===== config.mk =====
export PLATFORM = ihp-sg13g2
export DESIGN_NAME = alu_pwr_seq_ctrl
export DESIGN_NICKNAME = d
export VERILOG_FILES = /design/src/rtl/alu_pwr_seq_ctrl.sv
export SDC_FILE = /design/constraint.sdc
export NUM_CORES = 1
export LEC_CHECK = 0
export ABC_CLOCK_PERIOD_IN_PS = 1600
export BUFFER_PORTS_ARGS = -buffer_cell sg13g2_buf_2
export CORE_AREA = 24 24 87 90
export CTS_BUF_LIST = sg13g2_buf_8
export DETAILED_ROUTE_END_ITERATION = 16
export DIE_AREA = 0 0 111 114
export GPL_ROUTABILITY_DRIVEN = 0
export GPL_TIMING_DRIVEN = 0
export RECOVER_POWER = 100
export SLEW_MARGIN = 15
export SYNTH_ARGS = -nofsm -noshare
export SYNTH_HDL_FRONTEND = slang
export SYNTH_SLANG_ARGS = --single-unit
export TNS_END_PERCENT = 20

===== constraint.sdc =====
create_clock -name clk -period 1.6 [get_ports clk]
set_input_delay 0.16 -clock clk [delete_from_list [all_inputs] [get_ports clk]]
set_output_delay 0.16 -clock clk [all_outputs]
set_load 0.005 [all_outputs]

===== src/rtl/alu_pwr_seq_ctrl.sv =====
`default_nettype none
// ============================================================================
// Module   : alu_pwr_seq_ctrl
// Purpose  : Power/isolation sequencer and start-pulse issuer for the gated ALU
// Revision : 1.0
// ============================================================================
module alu_pwr_seq_ctrl #(
   parameter int RAMP_CYC = 4,
   parameter int ISO_CYC  = 2,
   parameter int IDLE_CYC = 16,
   parameter int CNT_W    = 8
) (
   input  logic       clk,
   input  logic       rst,
   input  logic       op_req,
   input  logic       force_off,
   input  logic       alu_busy,
   output logic       op_ack,
   output logic       alu_start,
   output logic       alu_pwr_en,
   output logic       iso_en,
   output logic [1:0] pwr_state,
   output logic       ready
);

   typedef enum logic [1:0] {
      ST_OFF  = 2'd0,
      ST_RAMP = 2'd1,
      ST_ON   = 2'd2,
      ST_ISO  = 2'd3
   } state_t;

   localparam logic [CNT_W-1:0] c_ramp_ld = CNT_W'(RAMP_CYC - 1);
   localparam logic [CNT_W-1:0] c_iso_ld  = CNT_W'(ISO_CYC - 1);
   localparam logic [CNT_W-1:0] c_idle_ld = CNT_W'(IDLE_CYC);
   localparam logic [CNT_W-1:0] c_one     = CNT_W'(1);

   state_t           state_q, state_d;
   logic [CNT_W-1:0] cnt_q, cnt_d;
   logic             pwr_en_q, pwr_en_d;
   logic             iso_en_q, iso_en_d;
   logic             op_ack_q, op_ack_d;
   logic             alu_start_q, alu_start_d;
   logic             ready_q, ready_d;

   logic w_grant;
   logic w_idle;
   logic w_shutdown;

   // The previous-cycle start acts as a guard while the ALU raises busy.
   assign w_grant    = op_req && !force_off && !alu_busy && !alu_start_q;
   assign w_idle     = !op_req && !alu_busy && !alu_start_q;
   assign w_shutdown = force_off && !alu_busy && !alu_start_q;

   always_comb begin
      state_d     = state_q;
      cnt_d       = cnt_q;
      op_ack_d    = 1'b0;
      alu_start_d = 1'b0;

      case (state_q)
         ST_OFF: begin
            if (op_req && !force_off) begin
               state_d = ST_RAMP;
               cnt_d   = c_ramp_ld;
            end
         end
         ST_RAMP: begin
            if (cnt_q == '0) begin
               state_d = ST_ON;
               cnt_d   = c_idle_ld;
            end else begin
               cnt_d = cnt_q - 1'b1;
            end
         end
         ST_ON: begin
            if (w_shutdown || (w_idle && cnt_q <= c_one)) begin
               state_d = ST_ISO;
               cnt_d   = c_iso_ld;
            end else if (w_grant) begin
               op_ack_d    = 1'b1;
               alu_start_d = 1'b1;
               cnt_d       = c_idle_ld;
            end else if (w_idle) begin
               cnt_d = cnt_q - 1'b1;
            end else begin
               cnt_d = c_idle_ld;
            end
         end
         ST_ISO: begin
            if (cnt_q == '0) begin
               state_d = ST_OFF;
            end else begin
               cnt_d = cnt_q - 1'b1;
            end
         end
         default: begin
            state_d = ST_OFF;
            cnt_d   = '0;
         end
      endcase

      // Outputs derive from the next state so the safety invariant holds by construction.
      pwr_en_d = (state_d != ST_OFF);
      iso_en_d = (state_d != ST_ON);
      ready_d  = (state_d == ST_ON);
   end

   always_ff @(posedge clk) begin
      if (rst) begin
         state_q     <= ST_OFF;
         cnt_q       <= '0;
         pwr_en_q    <= 1'b0;
         iso_en_q    <= 1'b1;
         op_ack_q    <= 1'b0;
         alu_start_q <= 1'b0;
         ready_q     <= 1'b0;
      end else begin
         state_q     <= state_d;
         cnt_q       <= cnt_d;
         pwr_en_q    <= pwr_en_d;
         iso_en_q    <= iso_en_d;
         op_ack_q    <= op_ack_d;
         alu_start_q <= alu_start_d;
         ready_q     <= ready_d;
      end
   end

   assign op_ack     = op_ack_q;
   assign alu_start  = alu_start_q;
   assign alu_pwr_en = pwr_en_q;
   assign iso_en     = iso_en_q;
   assign pwr_state  = state_q;
   assign ready      = ready_q;

endmodule
`default_nettype wire


; After elaboration in Yosys (flattened, before gate mapping)
; Cells that the tools add are included.
[classes]
bitwise_logic = 1
mux = 13
n_lt_le_gt_ge = 1
n_reduce_logical = 18
n_addsub = 1
eq_ne = 7
[op_table]
columns = cell, n
row1 = 2-to-1 mux 8 bit, 6
row2 = one-hot mux 8 bit (4 select lines), 1
row3 = <= comparator 8 x 1 -> 1 bit (second input constant), 1
row4 = logical AND 1 bit, 8
row5 = zero test 8 bit, 1
row6 = 2-to-1 mux 2 bit, 4
row7 = one-hot mux 2 bit (4 select lines), 1
row8 = subtractor 8 x 1 -> 8 bit (second input constant), 1
row9 = == test 2 bit (second input constant), 3
row10 = != test 2 bit (second input constant), 3
row11 = zero test 1 bit, 4
row12 = OR reduction 3 bit, 1
row13 = == test 2 x 1 -> 1 bit (second input constant), 1
row14 = zero test 2 bit, 1
row15 = AND reduction 2 bit, 1
row16 = nonzero test 2 bit, 1
row17 = logical OR 1 bit, 1
row18 = 2-to-1 mux 1 bit, 1
row19 = NOT 1 bit, 1
[word_totals]
wordCells = 47
out_inout_bits = 7
regBits = 14

; Depth between registers and ports, before layout
; Gate-level depths: netlist (run 1).
[depth]
depth_word = 8
depth_mapped = 6
ltp_nobuf = 5

; Worst setup path after synthesis (run 1)
; No wires, ideal clock.
[synth_path]
path_type = reg2reg
startpoint = reg state_q[1] (netlist: pwr_state[1])
endpoint = reg cnt_q[2]
path_slack_ns = 0.516
period_less_slack_ns = 1.084
arrival_ns = 0.955
path_buffers = 1
path_stages_with_launch = 7
cell_sequence = dfrbpq_1 > nand2b_1 > nor4_1 > a21o_1 > buf_8 > nand4_1 > o21ai_1
[synth_between]
elab_chain_len = 3
elab_cells_between_ends = 8
[synth_lines]
columns = element, line
row1 = start: declaration, 38  ; state_t state_q, state_d;
row2 = start signal: assignment, 119  ; state_q <= state_d;
row3 = == test 2 bit / zero test 2 bit (equally long branches), 61  ; case (state_q)
row4 = != test 2 bit (no source line), --
row5 = AND reduction 2 bit (no source line), --
row6 = end signal: assignment, 120  ; cnt_q <= cnt_d;
row7 = end: declaration, 39  ; logic [CNT_W-1:0] cnt_q, cnt_d;
; Parallel ways exist; a longest one is shown, timed or not.
; A chain may end at the register's enable or synchronous reset.

; Worst setup path in the final report (run 1)
[layout_path]
startpoint = reg cnt_q[5]
endpoint = reg cnt_q[5]
[layout_between]
elab_chain_len = 5
elab_cells_between_ends = 13
[layout_lines]
columns = element, line
row1 = subtractor 8 x 1 -> 8 bit / <= comparator 8 x 1 -> 1 bit (equally long branches), --
row2 = 2-to-1 mux 8 bit / logical AND 1 bit (equally long branches), "84, 77"
row3 = 2-to-1 mux 8 bit / logical OR 1 bit (equally long branches), "80, 77"
row4 = 2-to-1 mux 8 bit, 77  ; if (w_shutdown || (w_idle && cnt_q <= c_one)) begin
row5 = one-hot mux 8 bit (4 select lines), 61
; Parallel ways exist; a longest one is shown, timed or not. The select of a mux whose other input is x is not followed.

==> results of run 1 <==
## sequential cells by signal, summed over array words and instances (netlist names)
signal	count
alu_pwr_en	1
cnt_q	8
alu_start	1
pwr_state	2
ready	1
iso_en	1
## logic make-up after synthesis
group	count (synthesis)
AOI/OAI and AO/OA	32
buffers and inverters	12
DFF	14
other	1
and+or+nand+nor	53
## how the worst max path moves through the flow
stage / depth (start not counted) / slack (ps) / endpoint
final: 7 / 170 / cnt_q[5]
after global routing: 7 / 60 / cnt_q[2]
after CTS: 7 / 140 / cnt_q[5]
after detailed placement: 7 / 150 / cnt_q[5]
after global placement: 6 / 320 / cnt_q[6]
after floorplan: 6 / 520 / cnt_q[2]
## what timing repair did
action,in CTS,in global routing
gates resized for setup,0,1
setup buffers,0,0
endpoints found under the setup margin,0,2
## critical path, delay by kind of cell (launching register included)
kind	cells	cell delay, ps
compound gates	3	340
buf+inv	2	220
flops	1	200
simple gates	2	540
## report_power, final
part           internal (mW)  switching [mW]
combinational          0.104           0.160
clock                  0.138          0.0824
sequential             0.527          0.0314
## synth_stat cells
cell type / instances
nand4_1: 5
nand2_1: 10
or2_1: 1
nor4_2: 2
a221oi_1: 2
and3_1: 1
nand3_1: 7
nor2_1: 4
nand2b_1: 4
buf_8: 1
nor4_1: 3
nand2_2: 1
a21oi_1: 12
buf_2: 1
a22oi_1: 4
nor2b_1: 6
or4_1: 1
inv_2: 1
nor3_1: 4
and2_1: 4
buf_4: 1
a21o_1: 3
o21ai_1: 11
tiehi: 1
dfrbpq_1: 14
inv_1: 7
buf_1: 1
## cell type report
cell class,count,share of cell area [%]
Tie cell,14,5.364
Clock buffer,3,3.736
Buffer,4,2.874
Inverter,8,2.395
Multi-Input combinational cell,85,43.68
Sequential cell,14,36.21
Timing Repair Buffer,14,5.747
## through the flow
stage | setup slack, ps | std cells | hold WS, ps | util [%]
floorplan | 516.2 | 125 | 262.6 | -
global placement | 320.2 | 136 | 278.6 | 47.66
detailed placement | 146.2 | 139 | 281.8 | 48.23
CTS | 136.9 | 142 | 242.2 | 50.10
global route | 63.36 | 142 | 246.8 | 49.81
finish | 171.3 | 142 | 244.3 | 49.81
## routing by layer
layer / vias to the layer above / global-route usage (%) / share of wire [%]
Metal2: 361 / 8.831 / 55
Metal3: 10 / 5.683 / 44
Metal5: - / 0 / 0
Metal1: 462 / - / -
Metal4: 0 / 0 / 1.2
## placed cells by master, fill, tap and decap left out
cell type  count
a21o_1         3
a21oi_1       12
a221oi_1       2
a22oi_1        4
and2_1         4
and3_1         1
buf_1         11
buf_2          5
buf_4          1
buf_8          4
dfrbpq_1      14
inv_1          7
inv_2          1
nand2_1       11
nand2b_1       3
nand2b_2       1
nand3_1        7
nand4_1        5
nor2_1         4
nor2b_1        6
nor3_1         4
nor4_1         3
nor4_2         2
o21ai_1       11
or2_1          1
or4_1          1
tiehi         14
==> flow_summary.toml, run 1 <==
[route]
drc = 0
firstDrtPassIters = 4
routedWlPerCell_um = 21.38
drt_iter0_markers = 40
final_antenna_net_count = 0
routed-wl-metal3_mm = 1.343
vias = 833
vias_per_cell = 5.866
routed_wl_mm = 3.036
wl_metal4_um = 36
wl_metal2_mm = 1.656

[clock_tree]
insertion_delay_ps = 130
htreeDepth = 1
cts_made_buffers = 3
cts_buffer_depth = 2
clock-sinks = 14
cts-hold-fix-buffers = 0
tritoncts = "done"
cts.reportedPaths.clkPinSlew_ps = 30
cts_root_buffer = "buf_8"

[synth]
synth.mux.area_fraction_pct = 0
synth_comb_area_leader = "simple AND/OR/NAND/NOR gates"
ys_warn_count = 1
synth_area_leader_cell = "dfrbpq_1"
synth-simple-area-share_pct = 31.28
synthesis.instances = 112
synthTopCellsByArea = "dfrbpq_1, a21oi_1, o21ai_1"
synth_cell_types = 27
netlist.area_leader.share_pct = 42.38
synth-seq-cells = 14
synth_compound_area_share_pct = 19.72
syn_area_per_cell_um2 = 14.45
seq_area_frac_synth_pct = 42.38
synth_xor_xnor_area_share_pct = 0
syn_area_mm2 = 0.001618

[min_path]
hold_depth = 3
worstHoldStart = "rst"
hold_path_end = "cnt_q[5]"
hold_path.class = "in -> reg"

[finish]
multi_input_area_um2 = 827.4
fillCellCount = 238
area_growth_syn_to_layout_pct = 17.04
final_area_mm2 = 0.001894
seq_area_um2 = 685.8
drive_above_1_share_pct = 9.859
fin_nets = 149
diodes = 0

[power]
leakagePower_nw = 125.6
ir_worst_vdd_mv = 3.619
p_total_mw = 1.044
p_per_area_mw_per_mm2 = 551.0

[worst_setup_path]
startpoint = "cnt_q[5]"
cpPeakStageDelay_ps = 320
crit_type = "reg -> reg"
timing.rr.end = "cnt_q[5]"
reg2reg_slack_ps = 170
crit_required_ps = 1610
arrival_ps = 1440
critPathLaunchType = "register"
end_kind = "register"
crit_slowest_cell = "nor4_2"
r2r_cells = 7
path_cells = "nor4_2, nand3_1, a21o_1, buf_8, buf_1, a22oi_1, a21oi_1"
r2r-start = "cnt_q[5]"
worstPathMaxFanout = 8

[floorplanning]
rows = 16
io_pins = 12
die_area_mm2 = 0.01265
die-width_um = 111
start_util_pct = 42.56
fp.dieH_um = 114
core_mm2 = 0.003803
n_tap_cell = 0

[grt]
track_usage_pct = 3.525
grt_max_degree = 9
grt_first_pass_wirelength_mm = 4.953
grt_pass1_vias = 827
grt_overflow = 0
antenna_found_initial = 0

[sta]
tns_ps = 0
finalClockSkew_ps = 3.523
slew_headroom_pct = 86.80
layout_min_cycle_time_ps = 1429
fmax_mhz = 700.0
finalHoldViolations = 0
rsz0062_at_grt = "no"
slew_viol_final = 0
fin_crit_sh_pct = 89.29
drv_fanout = 0
setup_viol = 0
worst_pin_slew_ps = 331.1

[outcome]
outcome = "complete, no violations"

[placement]
hpwl_mm = 2.358
place.port_buffers = 11
placed_area_mm2 = 0.001834

[job]
max-cap-violations = 0
Note: power is estimated with default switching activity, not from simulation.
==> run 2: changes to the inputs <==
Settings changed: ABC_AREA set to 1.
==> run 2 against run 1 <==
Against the previous run:
- synthesized area decreased by 8.1%
- utilization decreased by 4.0 points
- fmax increased by 6.2%
- total power increased by 31%
- clock skew decreased by 1.9 ps
- clock power about the same
- register-to-register slack improved by 80 ps
- non-clock buffer count decreased by 5
- synthesized cell count decreased by 0.89%
- critical path depth increased by 1
- sequential share of layout area increased by 3.1 points
- clock-buffer cell count unchanged
- largest power group unchanged
==> flow_summary.toml, run 2 <==
[sta]
drv_fanout = 0
layout_min_cycle_time_ps = 1346
slew_viol_final = 0
fmax_mhz = 743.2
setup_viol = 0
finalClockSkew_ps = 1.614
tns_ps = 0
rsz0062_at_grt = "no"
fin_crit_sh_pct = 84.10
fin_ws_ps = 254.4
finalHoldViolations = 0
worst_pin_slew_ps = 276.5
slew_headroom_pct = 88.97

[worst_setup_path]
crit_type = "reg -> reg"
critPathLaunchType = "register"
r2r_cells = 8
startpoint = "cnt_q[1]"
reg2reg_slack_ps = 250
crit_required_ps = 1610
end_kind = "register"
worstPathMaxFanout = 6
r2r-start = "cnt_q[1]"
arrival_ps = 1360
timing.rr.end = "cnt_q[1]"

[clock_tree]
cts_made_buffers = 3
htreeDepth = 1
cts_root_buffer = "buf_8"
post-cts-setup-buffers = 0
cts.reportedPaths.clkPinSlew_ps = 30
cts_buffer_depth = 2
tritoncts = "done"
clock-sinks = 14
insertion_delay_ps = 130
cts-hold-fix-buffers = 0
cts_resized = 0

[grt]
grt_pass1_vias = 750
grt_overflow = 0
busiest_layer = "Metal2"
grt_first_pass_wirelength_mm = 4.298
grt_max_degree = 9
antenna_found_initial = 0
grtUsagemetal4_pct = 0
gr-usage-metal3_pct = 5.001
metal2_usage_pct = 7.752
track_usage_pct = 3.098

[route]
wl_metal2_mm = 1.357
routed-wl-metal3_mm = 1.119
firstDrtPassIters = 4
final_antenna_net_count = 0
vias_per_cell = 5.144
drt_iter0_markers = 41
routedWlPerCell_um = 17.97
wl_metal4_um = 21
drc = 0
vias = 715
routed_wl_mm = 2.498

[finish]
area_growth_syn_to_layout_pct = 17.20
top_register = "cnt_q"
final_util_pct = 45.85
fillCellCount = 252
largest_reg_flops = 8
layout_common_cells = "nand2_1, nor2_1, dfrbpq_1, tiehi, inv_1"
final_common_cell = "nand2_1"
diodes = 0
fin_nets = 146
drive_above_1_share_pct = 10.07

[synth]
synth_common_cells = "nand2_1, nor2_1, dfrbpq_1"
netlist.area_leader.share_pct = 46.10
synthesis.instances = 111
synth.mux.area_fraction_pct = 0
synth_cell_types = 20
synth_compound_area_share_pct = 9.756
seq_area_frac_synth_pct = 46.10
synth_comb_area_leader = "simple AND/OR/NAND/NOR gates"
ys_warn_count = 1
synth_top_flop_cell = "dfrbpq_1"
synth_xor_xnor_area_share_pct = 3.902
synth-seq-cells = 14
syn_area_per_cell_um2 = 13.40
synthTopCellsByArea = "dfrbpq_1, nand2_1, nor2_1"
synth-simple-area-share_pct = 34.39
syn_area_mm2 = 0.001488
synth_area_leader_cell = "dfrbpq_1"
synth_most_common_cell = "nand2_1"

[power]
ir_worst_vdd_mv = 5.469
p_int_mw = 0.9429
leakagePower_nw = 132.1
p_per_area_mw_per_mm2 = 786.2
seq_power_share_pct = 48.3
p_sw_share_pct = 31.21
p_clk_share_pct = 16.0
pwr-share-comb_pct = 35.7
p_switching_mw = 0.4279

[placement]
hpwl_mm = 2.022
place.port_buffers = 11
dpl_worst_slack_ps = 290.5

[floorplanning]
fp.dieH_um = 114
n_tap_cell = 0
start_util_pct = 39.12
core_mm2 = 0.003803
io_pins = 12
rows = 16
die_area_mm2 = 0.01265
die-width_um = 111

[job]
max-cap-violations = 0

[min_path]
hold_depth = 2
worstHoldStart = "rst"
hold_path.class = "in -> reg"
hold_path_end = "cnt_q[2]"

[outcome]
outcome = "complete, no violations"
==> run 2: worst max-delay path by stage <==
stage                     depth (start not counted)        to
final                                             8  cnt_q[1]
after global routing                              8  cnt_q[1]
after CTS                                        10  cnt_q[6]
after detailed placement                         10  cnt_q[6]
after global placement                           10  cnt_q[1]
after floorplan                                   8  cnt_q[1]
==> run 2: final cells by class <==
type / instances / area, um^2 / area share (%)
flip-flops and latches: 14 / 685.8 / 39.33
plain buffers: 1 / 7.258 / 0.4162
tie cells: 14 / 101.6 / 5.827
inverters: 13 / 72.58 / 4.162
clock buffers: 3 / 70.76 / 4.058
repair buffers: 12 / 94.35 / 5.411
multi-input cells: 82 / 711.2 / 40.79
==> run 2: kinds of logic after synthesis <==
| kind of cell | after synthesis |
|---|---|
| flip-flops | 14 |
| buffers and inverters | 14 |
| other | 1 |
| AO/OA/AOI/OAI | 16 |
| AND/OR/NAND/NOR | 62 |
| XOR/XNOR | 4 |
==> run 2: worst max-delay path, stage by stage (launching register included) <==
cell	delay, ps
dfrbpq_1	200
nor2_1	120
nand2_2	110
nor2b_2	110
nand2_2	100
a21oi_1	110
nand3_1	270
o21ai_1	150
nor2_1	50
==> run 2: layer usage <==
metal	vias to the layer above	part of all wire (%)
Metal1	404	-
Metal2	305	54
Metal3	6	45
Metal4	0	0.84
Metal5	-	0
==> run 2: through the flow <==
step           instances  hold WS, ps  power, mW  instance area, um^2
2_1_floorplan        124        218.7      1.038                 1582
3_3_place_gp         135        311.2      1.158                 1682
3_5_place_dp         136        313.4      1.173                 1689
4_1_cts              139        174.4      1.398                 1760
5_1_grt              139        180.5      1.479                 1744
6_report             139        177.2      1.371                 1744
==> run 2: power groups by stage <==
stage / Sequential, mW / Combinational (mW) / Clock (mW)
6_report: 0.662 / 0.489 / 0.220
5_1_grt: 0.673 / 0.560 / 0.246
4_1_cts: 0.665 / 0.503 / 0.230
3_5_place_dp: 0.670 / 0.503 / 0
3_3_place_gp: 0.666 / 0.492 / 0
2_1_floorplan: 0.660 / 0.377 / 0
